<file path="src/rtl/nib_fetch.sv">
// Instruction fetch/decode front end: splits ROM bytes into opcode/operand,
// assembles two-byte jump targets and drives the PC load interface.
// Optional illegal-opcode trap: define NIB_FETCH_ILLEGAL_TRAP_EN.
module nib_fetch #(
    parameter logic [3:0] JC_OP  = 4'hA,
    parameter logic [3:0] JNC_OP = 4'hB,
    parameter logic [3:0] JZ_OP  = 4'hC,
    parameter logic [3:0] JNZ_OP = 4'hD,
    parameter logic [3:0] JMP_OP = 4'hE
) (
    input  logic        clk,
    input  logic        Rst,
    input  logic        phase,
    input  logic [7:0]  prog_byte,
    input  logic        flag_c,
    input  logic        flag_z,
    output logic [3:0]  instr,
    output logic [3:0]  oprnd,
    output logic        instr_valid,
    output logic        jump_en,
    output logic [11:0] jump_addr,
    output logic        halted
);

    typedef enum logic [1:0] {
        FETCH   = 2'd0,
        JUMP_LO = 2'd1
`ifdef NIB_FETCH_ILLEGAL_TRAP_EN
        ,
        HALT    = 2'd2
`endif
    } state_t;

    localparam int N_JUMP = 5;
    // Entry order must match the condition vector built below.
    localparam logic [N_JUMP*4-1:0] JUMP_OPS = {JMP_OP, JNZ_OP, JZ_OP, JNC_OP, JC_OP};

    state_t      state_reg, state_next;
    logic [3:0]  instr_reg, instr_next;
    logic [3:0]  oprnd_reg, oprnd_next;
    logic        valid_reg, valid_next;
    logic        jump_en_reg, jump_en_next;
    logic [11:0] jump_addr_reg, jump_addr_next;
    logic [3:0]  hi_reg, hi_next;
    logic [3:0]  op_reg, op_next;

    logic [N_JUMP-1:0] fetch_hit;
    logic [N_JUMP-1:0] taken_hit;
    logic [N_JUMP-1:0] cond_vec;
    logic              is_jump;
    logic              jump_taken;
    logic [11:0]       target;

    assign cond_vec   = {1'b1, ~flag_z, flag_z, ~flag_c, flag_c};
    assign target     = {hi_reg, prog_byte};

    generate
        for (genvar gi = 0; gi < N_JUMP; gi++) begin : g_jump_dec
            assign fetch_hit[gi] = (prog_byte[7:4] == JUMP_OPS[gi*4 +: 4]);
            assign taken_hit[gi] = (op_reg == JUMP_OPS[gi*4 +: 4]) && cond_vec[gi];
        end
    endgenerate

    assign is_jump    = |fetch_hit;
    assign jump_taken = |taken_hit;

`ifdef NIB_FETCH_ILLEGAL_TRAP_EN
    localparam logic [3:0] ILLEGAL_OP = 4'hF;
    // Shadow of the PC address of the byte presented at each sample edge.
    logic [11:0] pc_shadow_reg, pc_shadow_next;
    logic        halted_reg, halted_next;
`endif

    always_ff @(posedge clk or posedge Rst) begin
        if (Rst) begin
            state_reg     <= FETCH;
            instr_reg     <= 4'h0;
            oprnd_reg     <= 4'h0;
            valid_reg     <= 1'b0;
            jump_en_reg   <= 1'b0;
            jump_addr_reg <= 12'h000;
            hi_reg        <= 4'h0;
            op_reg        <= 4'h0;
`ifdef NIB_FETCH_ILLEGAL_TRAP_EN
            pc_shadow_reg <= 12'h000;
            halted_reg    <= 1'b0;
`endif
        end else begin
            state_reg     <= state_next;
            instr_reg     <= instr_next;
            oprnd_reg     <= oprnd_next;
            valid_reg     <= valid_next;
            jump_en_reg   <= jump_en_next;
            jump_addr_reg <= jump_addr_next;
            hi_reg        <= hi_next;
            op_reg        <= op_next;
`ifdef NIB_FETCH_ILLEGAL_TRAP_EN
            pc_shadow_reg <= pc_shadow_next;
            halted_reg    <= halted_next;
`endif
        end
    end

    always_comb begin
        state_next     = state_reg;
        instr_next     = instr_reg;
        oprnd_next     = oprnd_reg;
        valid_next     = 1'b0;
        jump_en_next   = jump_en_reg;
        jump_addr_next = jump_addr_reg;
        hi_next        = hi_reg;
        op_next        = op_reg;
`ifdef NIB_FETCH_ILLEGAL_TRAP_EN
        pc_shadow_next = pc_shadow_reg;
        halted_next    = halted_reg;
`endif
        // Only sample edges (phase high) advance anything; prog_byte is settled then.
        if (phase) begin
`ifdef NIB_FETCH_ILLEGAL_TRAP_EN
            pc_shadow_next = pc_shadow_reg + 12'd1;
`endif
            case (state_reg)
                FETCH: begin
                    jump_en_next = 1'b0;
                    if (is_jump) begin
                        hi_next    = prog_byte[3:0];
                        op_next    = prog_byte[7:4];
                        state_next = JUMP_LO;
                    end
`ifdef NIB_FETCH_ILLEGAL_TRAP_EN
                    else if (prog_byte[7:4] == ILLEGAL_OP) begin
                        state_next     = HALT;
                        halted_next    = 1'b1;
                        jump_en_next   = 1'b1;
                        jump_addr_next = pc_shadow_reg;
                    end
`endif
                    else begin
                        instr_next = prog_byte[7:4];
                        oprnd_next = prog_byte[3:0];
                        valid_next = 1'b1;
                    end
                end
                JUMP_LO: begin
                    state_next   = FETCH;
                    jump_en_next = jump_taken;
                    if (jump_taken) begin
                        jump_addr_next = target;
`ifdef NIB_FETCH_ILLEGAL_TRAP_EN
                        pc_shadow_next = target;
`endif
                    end
                end
`ifdef NIB_FETCH_ILLEGAL_TRAP_EN
                HALT: begin
                    // PC spins on the trapped address until reset.
                    pc_shadow_next = pc_shadow_reg;
                end
`endif
                default: state_next = FETCH;
            endcase
        end
    end

    assign instr       = instr_reg;
    assign oprnd       = oprnd_reg;
    assign instr_valid = valid_reg;
    assign jump_en     = jump_en_reg;
    assign jump_addr   = jump_addr_reg;
`ifdef NIB_FETCH_ILLEGAL_TRAP_EN
    assign halted      = halted_reg;
`else
    assign halted      = 1'b0;
`endif

endmodule

</file>
<file path="config.mk">
export PLATFORM = ihp-sg13g2
export DESIGN_NAME = nib_fetch
export DESIGN_NICKNAME = d
export VERILOG_FILES = /design/src/rtl/nib_fetch.sv
export SDC_FILE = /design/constraint.sdc
export NUM_CORES = 1
export LEC_CHECK = 0
export ABC_AREA = 1
export BUFFER_PORTS_ARGS = -buffer_cell sg13g2_buf_2
export CAP_MARGIN = 20
export CORE_MARGIN = 20
export CORE_UTILIZATION = 41
export CTS_CLUSTER_SIZE = 5
export DETAILED_ROUTE_END_ITERATION = 12
export GPL_ROUTABILITY_DRIVEN = 0
export PLACE_DENSITY = 0.75
export SLEW_MARGIN = 20
export SYNTH_ARGS = -nofsm -noshare
export SYNTH_HDL_FRONTEND = slang
export SYNTH_SLANG_ARGS = --single-unit
</file>
<file path="constraint.sdc">
create_clock -name clk -period 0.8 [get_ports clk]
set_input_delay 0 -clock clk [delete_from_list [all_inputs] [get_ports clk]]
set_output_delay 0 -clock clk [all_outputs]
set_load 0.01 [all_outputs]
</file>
Yosys cells after proc, flatten, opt, wreduce, memory -nomap -nowiden
Cells that the tools add are included.
{"block": "totals", "out_inout_bits": 23, "in_bits": 13, "ff_bits": 32, "wordCells": 42}
{"block": "classes", "reduce_logical": 13, "bitwise": 3, "mux": 6, "n_eq_ne": 12}
{"operator": "equality test 4 bit (second input constant)", "n": 10}
{"operator": "OR reduction 5 bit", "n": 2}
{"operator": "AND reduction 3 bit", "n": 3}
{"operator": "logical AND 1 bit", "n": 4}
{"operator": "two-way mux 2 bit", "n": 2}
{"operator": "AND reduction 2 bit", "n": 2}
{"operator": "two-way mux 1 bit", "n": 3}
{"operator": "inverter 1 bit", "n": 3}
{"operator": "equality test 2 x 1 -> 1 bit (second input constant)", "n": 1}
{"operator": "logical NOT 2 bit", "n": 1}
{"operator": "inequality test 2 bit (second input constant)", "n": 1}
{"operator": "case mux 1 bit (2 select lines)", "n": 1}
{"operator": "nonzero test 2 bit", "n": 1}

Depth between registers and ports, before layout
Gate-level depths: netlist of run 1.
{"block": "depth", "ltp_word": 5, "ltp_mapped": 8}

Least setup slack after synthesis of run 1
OpenSTA, ideal clock, no wires.
{"block": "synth_path", "path_kind": "register to register", "startpoint": "register op_reg[2]", "endpoint": "register jump_addr_reg[0], in the netlist jump_addr[0]", "arrival_ns": 0.670, "period_less_slack_ns": 0.789, "path_buffers": 1, "path_stages_with_launch": 9, "path_slack_ns": 0.011, "cell_sequence": "dfrbpq_1 -> nor2_2 -> inv_1 -> nand2_1 -> nand2_2 -> nand3_1 -> buf_4 -> nand2_1 -> nand2_1"}
{"block": "synth_via", "elab_chain_len": 4}
{"element": "start: declaration", "line_no": "45", "source": "logic [3:0] op_reg, op_next;"}
{"element": "start signal: assignment", "line_no": "96", "source": "op_reg <= op_next;"}
{"element": "equality test 4 bit", "line_no": "60", "source": "assign taken_hit[gi] = (op_reg == JUMP_OPS[gi*4 +: 4]) && cond_vec[gi];"}
{"element": "logical AND 1 bit", "line_no": "60"}
{"element": "OR reduction 5 bit *", "line_no": "65", "source": "assign jump_taken = |taken_hit;"}
{"element": "AND reduction 3 bit (no line) *"}
{"element": "end signal: assignment", "line_no": "94", "source": "jump_addr_reg <= jump_addr_next;"}
{"element": "end: declaration", "line_no": "43", "source": "logic [11:0] jump_addr_reg, jump_addr_next;"}
Every way passes the cells marked *; elsewhere a longest branch is shown, timed or not.
A chain may end at the register's enable or synchronous reset.

Final worst setup path of run 1
{"block": "layout_path", "startpoint": "register op_reg[3]", "endpoint": "register jump_addr_reg[1], in the netlist jump_addr[1]"}
Same word-level chain as after synthesis.

==> flow_metrics.py, run 1 <==
metrics = {
    "timing": {
        "final_max_slew_viol_count": 0,
        "timing_hold_violations_final": 0,
        "rsz_0062_raised_after_global_routing": "true",
        "final-setup-viol-count": 12,
        "max_slew.worst_pin.slew_ns": 0.166,
        "timing.max_slew.rel_slack_pct": 93.4,
        "layout_worst_path_cycle_share_pct": 106,
        "setup_ws_ns": -0.0482,
        "fmaxAchievable_mhz": 1180,
        "max_fanout_violation_count": 0,
        "post-route-min-period_ns": 0.848,
        "clock-skew-final_ns": 0.00492,
    },
    "placed_design": {
        "numPlacedInstances": 195,
        "estimated_wirelength_of_the_detail_placed_design_um": 3720,
        "dp_worst_setup_slack_ns": -0.0815,
        "port_buffers": 34,
        "post_dp_cell_area_um2": 2850,
    },
    "logic_synthesis": {
        "synth.lib_cells_used.distinct": 17,
        "syn-cell-area_um2": 2460,
        "ys.warnings.count": 1,
        "postSynthNetCount": 158,
        "fraction_of_the_yosys_area_taken_by_sequential_cells_pct": 61.8,
        "synth_area_per_cell_um2": 16.9,
        "flops_latches_synth": 31,
        "postSynth.topFlopCell": "sg13g2_dfrbpq_1",
        "post_synth_main_area_contributors": "sg13g2_dfrbpq_1 62%, sg13g2_nand2_1 13%, sg13g2_o21ai_1 6.3%, sg13g2_nand3_1 5.5%, sg13g2_inv_1 3.5%",
        "synth_area_leader_cell": "sg13g2_dfrbpq_1",
        "yosysTopAreaCellShare_pct": 61.8,
        "number_of_instances_in_the_synthesized_netlist": 145,
    },
    "min_path": {
        "hp-class": "input port to flip-flop",
        "min_to": "op_reg[2]",
        "min_path_cells": 3,
        "timing.hold.worst.start": "prog_byte[6]",
    },
    "route": {
        "avgRoutedWirePerCell_um": 22.3,
        "drt.antenna.violating_nets": 0,
        "detailed_router_s_first_iteration_violation_count": 42,
        "drcViolationCount": 0,
        "route.final.wire_length_um": 4880,
        "viasPerCell": 5.17,
        "drt_first_pass_iters": 4,
        "detailroute.via_count": 1132,
    },
    "run": {
        "max_cap_violations": 0,
    },
    "clock_network": {
        "clock_tree.htree_level_count": 3,
        "clock_path_buffers": 2,
        "clock_latency_ns": 0.22,
        "clock_sinks": 31,
        "cts.reportedPaths.clkPinSlew_ns": 0.04,
        "cts_bufs_inserted": 9,
        "cts_tree": "done",
        "cts.root.buffer_cell": "sg13g2_buf_4",
    },
    "worst_setup_path": {
        "timing.critical_path.arrival_ns": 0.95,
        "regToRegEndpoint": "jump_addr[1]",
        "critical_path_peak_fanout": 6,
        "r2r_cells": 7,
        "timing.rr.start": "op_reg[3]",
        "worst_ep_required_time_ns": 0.90,
        "worstSetupPathType": "flip-flop to flip-flop",
        "r2r_slack_ns": -0.05,
        "end_kind": "flip-flop",
        "timing.critical_path.from_type": "flip-flop",
    },
    "power_and_ir_drop": {
        "leakage_nw": 160,
        "power.density_nw_per_um2": 1390,
        "ir_worst_vdd_mv": 17.9,
        "finalPower_mw": 4.54,
    },
    "floorplanning": {
        "design.die.area_um2": 13800,
        "core_area_um2": 5520,
        "dieWidth_um": 117,
        "chipHeight_um": 117,
        "nWellTaps": 0,
        "floorplan.initialDensity_pct": 44.5,
        "io_pins": 36,
        "floorplan.rows": 19,
    },
    "grt": {
        "antenna_found_initial": 0,
        "grt_pass1_wl_um": 7590,
        "grt_max_degree": 9,
        "first_global_vias": 1210,
        "grt_overflow": 0,
        "grt_util_all_layers_pct": 5.17,
    },
    "cells_and_area": {
        "final_cells": 219,
        "footprint_of_the_flip_flops_and_latches_um2": 1520,
        "flow.area_growth_from_synthesis_pct": 32.9,
        "layout.filler_cells": 309,
        "finalNetCount": 233,
        "largest_reg_flops": 12,
        "layout-drive-gt1-share_pct": 35.6,
        "diodes": 0,
        "post-route-util_pct": 59.2,
        "design_area_um2": 3260,
        "multi_input_area_um2": 795,
    },
    "outcome": {
        "failed_checks": "setup timing",
        "outcome": "complete, but fails checks",
    },
}
## through the flow
| step | hold slack, ns | setup TNS [ns] |
|---|---|---|
| finish | 0.0253 | -0.370 |
| global route | 0.0249 | -1.59 |
| CTS | 0.00829 | -0.224 |
| detailed placement | 0.180 | -0.825 |
| global placement | 0.176 | -0.457 |
| floorplan | 0.0738 | 0 |
## logic make-up (layout without fill, tap and decap cells)
| group | count (synthesis) | after routing | share of synthesized area [%] |
|---|---|---|---|
| simple gates | 72 | 72 | 23.8 |
| other cells | 1 | 1 | 0.295 |
| buf+inv | 23 | 97 | 7.46 |
| flops | 31 | 31 | 61.8 |
| compound gates | 18 | 18 | 6.65 |
## Yosys cell counts, types with 2 or more instances
cell,n
sg13g2_nand2_2,3
sg13g2_nor2_2,2
sg13g2_buf_1,2
sg13g2_dfrbpq_1,31
sg13g2_o21ai_1,17
sg13g2_nand2b_1,2
sg13g2_nor2_1,4
sg13g2_nand3_1,15
sg13g2_buf_4,4
sg13g2_nand2_1,43
sg13g2_inv_1,16
## critical path, cell delays in order, from the launching register on
cell	delay (ns)
sg13g2_dfrbpq_2	0.19
sg13g2_nand2_2	0.06
sg13g2_nor2_2	0.05
sg13g2_nand2b_1	0.07
sg13g2_nor2_2	0.11
sg13g2_buf_2	0.13
sg13g2_nand3_1	0.08
sg13g2_nand2_1	0.05
## what timing repair did
action,in CTS,in global routing
setup buffers,4,1
pin swaps,14,5
endpoints found under the hold margin,18,0
resized for setup,17,10
setup endpoints to repair,20,28
hold buffers,10,0
## worst max path at each step
stage,from,end,depth (start not counted)
after floorplan,op_reg[2],jump_addr[0],8
after global placement,op_reg[3],jump_addr[0],7
after detailed placement,op_reg[3],jump_addr[11],7
after CTS,op_reg[3],jump_addr[2],7
after global routing,op_reg[3],jump_addr[10],7
final,op_reg[3],jump_addr[1],7
## where the power goes
group          switching [mW]  total (mW)  internal [mW]
clock                   0.354       0.768          0.414
sequential              0.171        2.87           2.70
combinational           0.455       0.907          0.452
## cell type report
cell class	instances	area share, %
clock inverters	1	0.167
multi-input cells	90	24.3
repair buffers	71	21.7
clock buffers	9	4.00
inverters	16	2.83
tie cells	1	0.222
flip-flops and latches	31	46.7
## layout by cell type (no fill, tap or decap)
cell | netlist | layout
sg13g2_buf_2 | 0 | 41
sg13g2_nand2_1 | 43 | 35
sg13g2_dfrbpq_1 | 31 | 28
sg13g2_o21ai_1 | 17 | 17
sg13g2_buf_1 | 2 | 17
sg13g2_nand3_1 | 15 | 15
sg13g2_inv_1 | 16 | 14
sg13g2_nand2_2 | 3 | 11
sg13g2_buf_4 | 4 | 11
sg13g2_dlygate4sd3_1 | 0 | 9
sg13g2_nor2_2 | 2 | 6
sg13g2_inv_2 | 0 | 3
sg13g2_dfrbpq_2 | 0 | 3
sg13g2_nand2b_1 | 2 | 2
sg13g2_nor3_2 | 1 | 1
sg13g2_nor3_1 | 1 | 1
sg13g2_a21oi_1 | 1 | 1
sg13g2_nor2b_2 | 0 | 1
sg13g2_tielo | 1 | 1
sg13g2_dlygate4sd2_1 | 0 | 1
sg13g2_buf_8 | 1 | 1
## per-layer routing
| layer | GRT usage, % | part of all wire (%) | routed length, um |
|---|---|---|---|
| Metal2 | 13.4 | 58 | 2820 |
| Metal3 | 8.02 | 42 | 2050 |
| Metal4 | 0 | 0.27 | 13 |
| Metal5 | 0 | 0 | 0 |
(Power assumes the default switching activity.)
==> inputs of run 2 (changes only) <==
--- a/config.mk
+++ b/config.mk
@@ -8,6 +8,7 @@
 export ABC_AREA = 1
 export BUFFER_PORTS_ARGS = -buffer_cell sg13g2_buf_2
 export CAP_MARGIN = 20
+export CORE_ASPECT_RATIO = 1.1
 export CORE_MARGIN = 20
 export CORE_UTILIZATION = 41
 export CTS_CLUSTER_SIZE = 5
==> run 2 against run 1 <==
  * The run still ends with setup timing unresolved
  * Register-to-register slack got worse by 0.02 ns
  * Combinational power increased by 8.0%
  * Core utilization increased by 1.8 points
  * Total power increased by 1.4%
  * Highest routed layer unchanged
  * Count of clock-buffer cells in the layout unchanged
  * Cell area increased by 3.7%
  * Clock power increased by 0.8%
  * Clock skew increased by 0.00086 ns
  * Largest power group unchanged
==> flow_metrics.py, run 2 (synthesized netlist as in run 1, its figures left out) <==
metrics = {
    "placed_design": {
        "dp_worst_setup_slack_ns": -0.101,
        "port_buffers": 34,
        "estimated_wirelength_of_the_detail_placed_design_um": 3740,
    },
    "power_and_ir_drop": {
        "power_report.internal_total_mw": 3.61,
        "clock_power_share_pct": 16.8,
        "power.density_nw_per_um2": 1360,
        "power.combinational.fraction_pct": 21.3,
        "leakage_nw": 158,
        "net_switching_power_mw": 0.994,
        "p_sw_share_pct": 21.6,
        "ir_worst_vdd_mv": 9.46,
        "power_frac_seq_pct": 61.9,
    },
    "timing": {
        "max_slew.worst_pin.slew_ns": 0.227,
        "max_fanout_violation_count": 0,
        "final_max_slew_viol_count": 0,
        "post-route-min-period_ns": 0.868,
        "clock-skew-final_ns": 0.00578,
        "layout_worst_path_cycle_share_pct": 109,
        "final-setup-viol-count": 20,
        "fmaxAchievable_mhz": 1150,
        "timing.max_slew.rel_slack_pct": 90.9,
        "final_sum_of_negative_setup_slack_ns": -0.697,
        "timing_hold_violations_final": 0,
        "setup_ws_ns": -0.0685,
        "rsz_0062_raised_after_global_routing": "true",
    },
    "worst_setup_path": {
        "end_kind": "flip-flop",
        "timing.critical_path.arrival_ns": 0.97,
        "r2r_cells": 9,
        "worst_ep_required_time_ns": 0.90,
        "critical_path_peak_fanout": 8,
        "timing.critical_path.from_type": "flip-flop",
        "worstSetupPathType": "flip-flop to flip-flop",
    },
    "route": {
        "drt_first_pass_iters": 4,
        "drcViolationCount": 0,
        "detailroute.via_count": 1146,
        "detailed_router_s_first_iteration_violation_count": 46,
        "drt.antenna.violating_nets": 0,
        "viasPerCell": 5.07,
        "route.final.wire_length_um": 5090,
        "avgRoutedWirePerCell_um": 22.5,
    },
    "cells_and_area": {
        "layout.filler_cells": 296,
        "post-route-util_pct": 61.0,
        "layout-drive-gt1-share_pct": 32.3,
        "layout.cells.most_common_list": "39 x sg13g2_buf_2, 36 x sg13g2_nand2_1, 29 x sg13g2_dfrbpq_1",
        "finalNetCount": 240,
        "flow.area_growth_from_synthesis_pct": 37.8,
        "multi_input_area_um2": 784,
        "diodes": 0,
        "footprint_of_the_flip_flops_and_latches_um2": 1520,
        "mostFrequentLayoutCell": "sg13g2_buf_2",
        "largest_reg_flops": 12,
    },
    "grt": {
        "grt_util_all_layers_pct": 5.47,
        "first_global_vias": 1211,
        "grt_overflow": 0,
        "grt_max_degree": 9,
        "antenna_found_initial": 0,
        "grt_pass1_wl_um": 7760,
    },
    "clock_network": {
        "clock_path_buffers": 2,
        "clock_sinks": 31,
        "cts.reportedPaths.clkPinSlew_ns": 0.04,
        "cts_bufs_inserted": 9,
        "clock_latency_ns": 0.22,
        "cts.root.buffer_cell": "sg13g2_buf_4",
        "cts_tree": "done",
        "clock_tree.htree_level_count": 3,
    },
    "floorplanning": {
        "design.die.area_um2": 13800,
        "chipHeight_um": 121,
        "dieWidth_um": 114,
        "io_pins": 36,
        "core_area_um2": 5550,
        "floorplan.initialDensity_pct": 44.2,
        "floorplan.rows": 20,
        "nWellTaps": 0,
    },
    "outcome": {
        "outcome": "complete, but fails checks",
        "failed_checks": "setup timing",
    },
    "min_path": {
        "hp-class": "input port to flip-flop",
        "min_path_cells": 3,
    },
    "run": {
        "max_cap_violations": 0,
    },
}
## run 2: per-layer routing
metal | global-route usage [%] | wire (um)
Metal4 | 0 | 57
Metal3 | 7.91 | 2020
Metal5 | 0 | 0
Metal2 | 14.9 | 3010
## run 2: power groups by stage
stage          clock, mW  combinational, mW  sequential [mW]
2_1_floorplan          0              0.328             2.91
3_3_place_gp           0              0.857             2.85
3_5_place_dp           0              0.879             2.86
4_1_cts            0.787              0.971             2.86
5_1_grt            0.864               1.09             2.89
6_report           0.774              0.980             2.85
## run 2: worst paths after layout
path	from	slack, ns	endpoint
setup / recovery	op_reg[2]	-0.07	jump_addr[7]
hold / removal	prog_byte[4]	0.008	op_reg[0]
setup reg to reg	op_reg[2]	-0.07	jump_addr[7]
hold reg to reg	jump_addr[11]	0.29	jump_addr[11]
max in group asynchronous	Rst	0.38	jump_addr[4]
min in group asynchronous	Rst	0.12	jump_addr[3]
## run 2: layout make-up
class	count	share of cell area, %
timing repair buffer	78	25.1
multi-input combinational	90	23.2
clock inverter	1	0.161
tie	1	0.214
clock buffer	9	3.86
inverter	16	2.57
sequential	31	45.0
## run 2: worst max-delay path, stage by stage (launching register included)
cell,delay (ns)
sg13g2_dfrbpq_2,0.20
sg13g2_nor2_2,0.04
sg13g2_inv_1,0.04
sg13g2_nand2_2,0.06
sg13g2_nand2_2,0.04
sg13g2_buf_4,0.09
sg13g2_buf_8,0.07
sg13g2_buf_8,0.07
sg13g2_nand3_1,0.09
sg13g2_nand2_1,0.05
## run 2: through the flow
step | instance area, um^2 | instances | hold WS [ns] | total power [mW]
after global routing | 3390 | 226 | 0.00790 | 4.84
after floorplan | 2460 | 145 | 0.0738 | 3.24
after global placement | 2900 | 195 | 0.173 | 3.70
after detailed placement | 2900 | 195 | 0.175 | 3.74
after CTS | 3310 | 221 | 0.00644 | 4.62
final | 3390 | 226 | 0.00769 | 4.61
## run 2: what timing repair did
action                                  CTS  global route
gates resized for setup                  12             6
endpoints found under the setup margin   28            28
hold endpoints to repair                 17             1
setup buffers                             6             4
pin swaps                                 8             7
hold buffers                             10             1
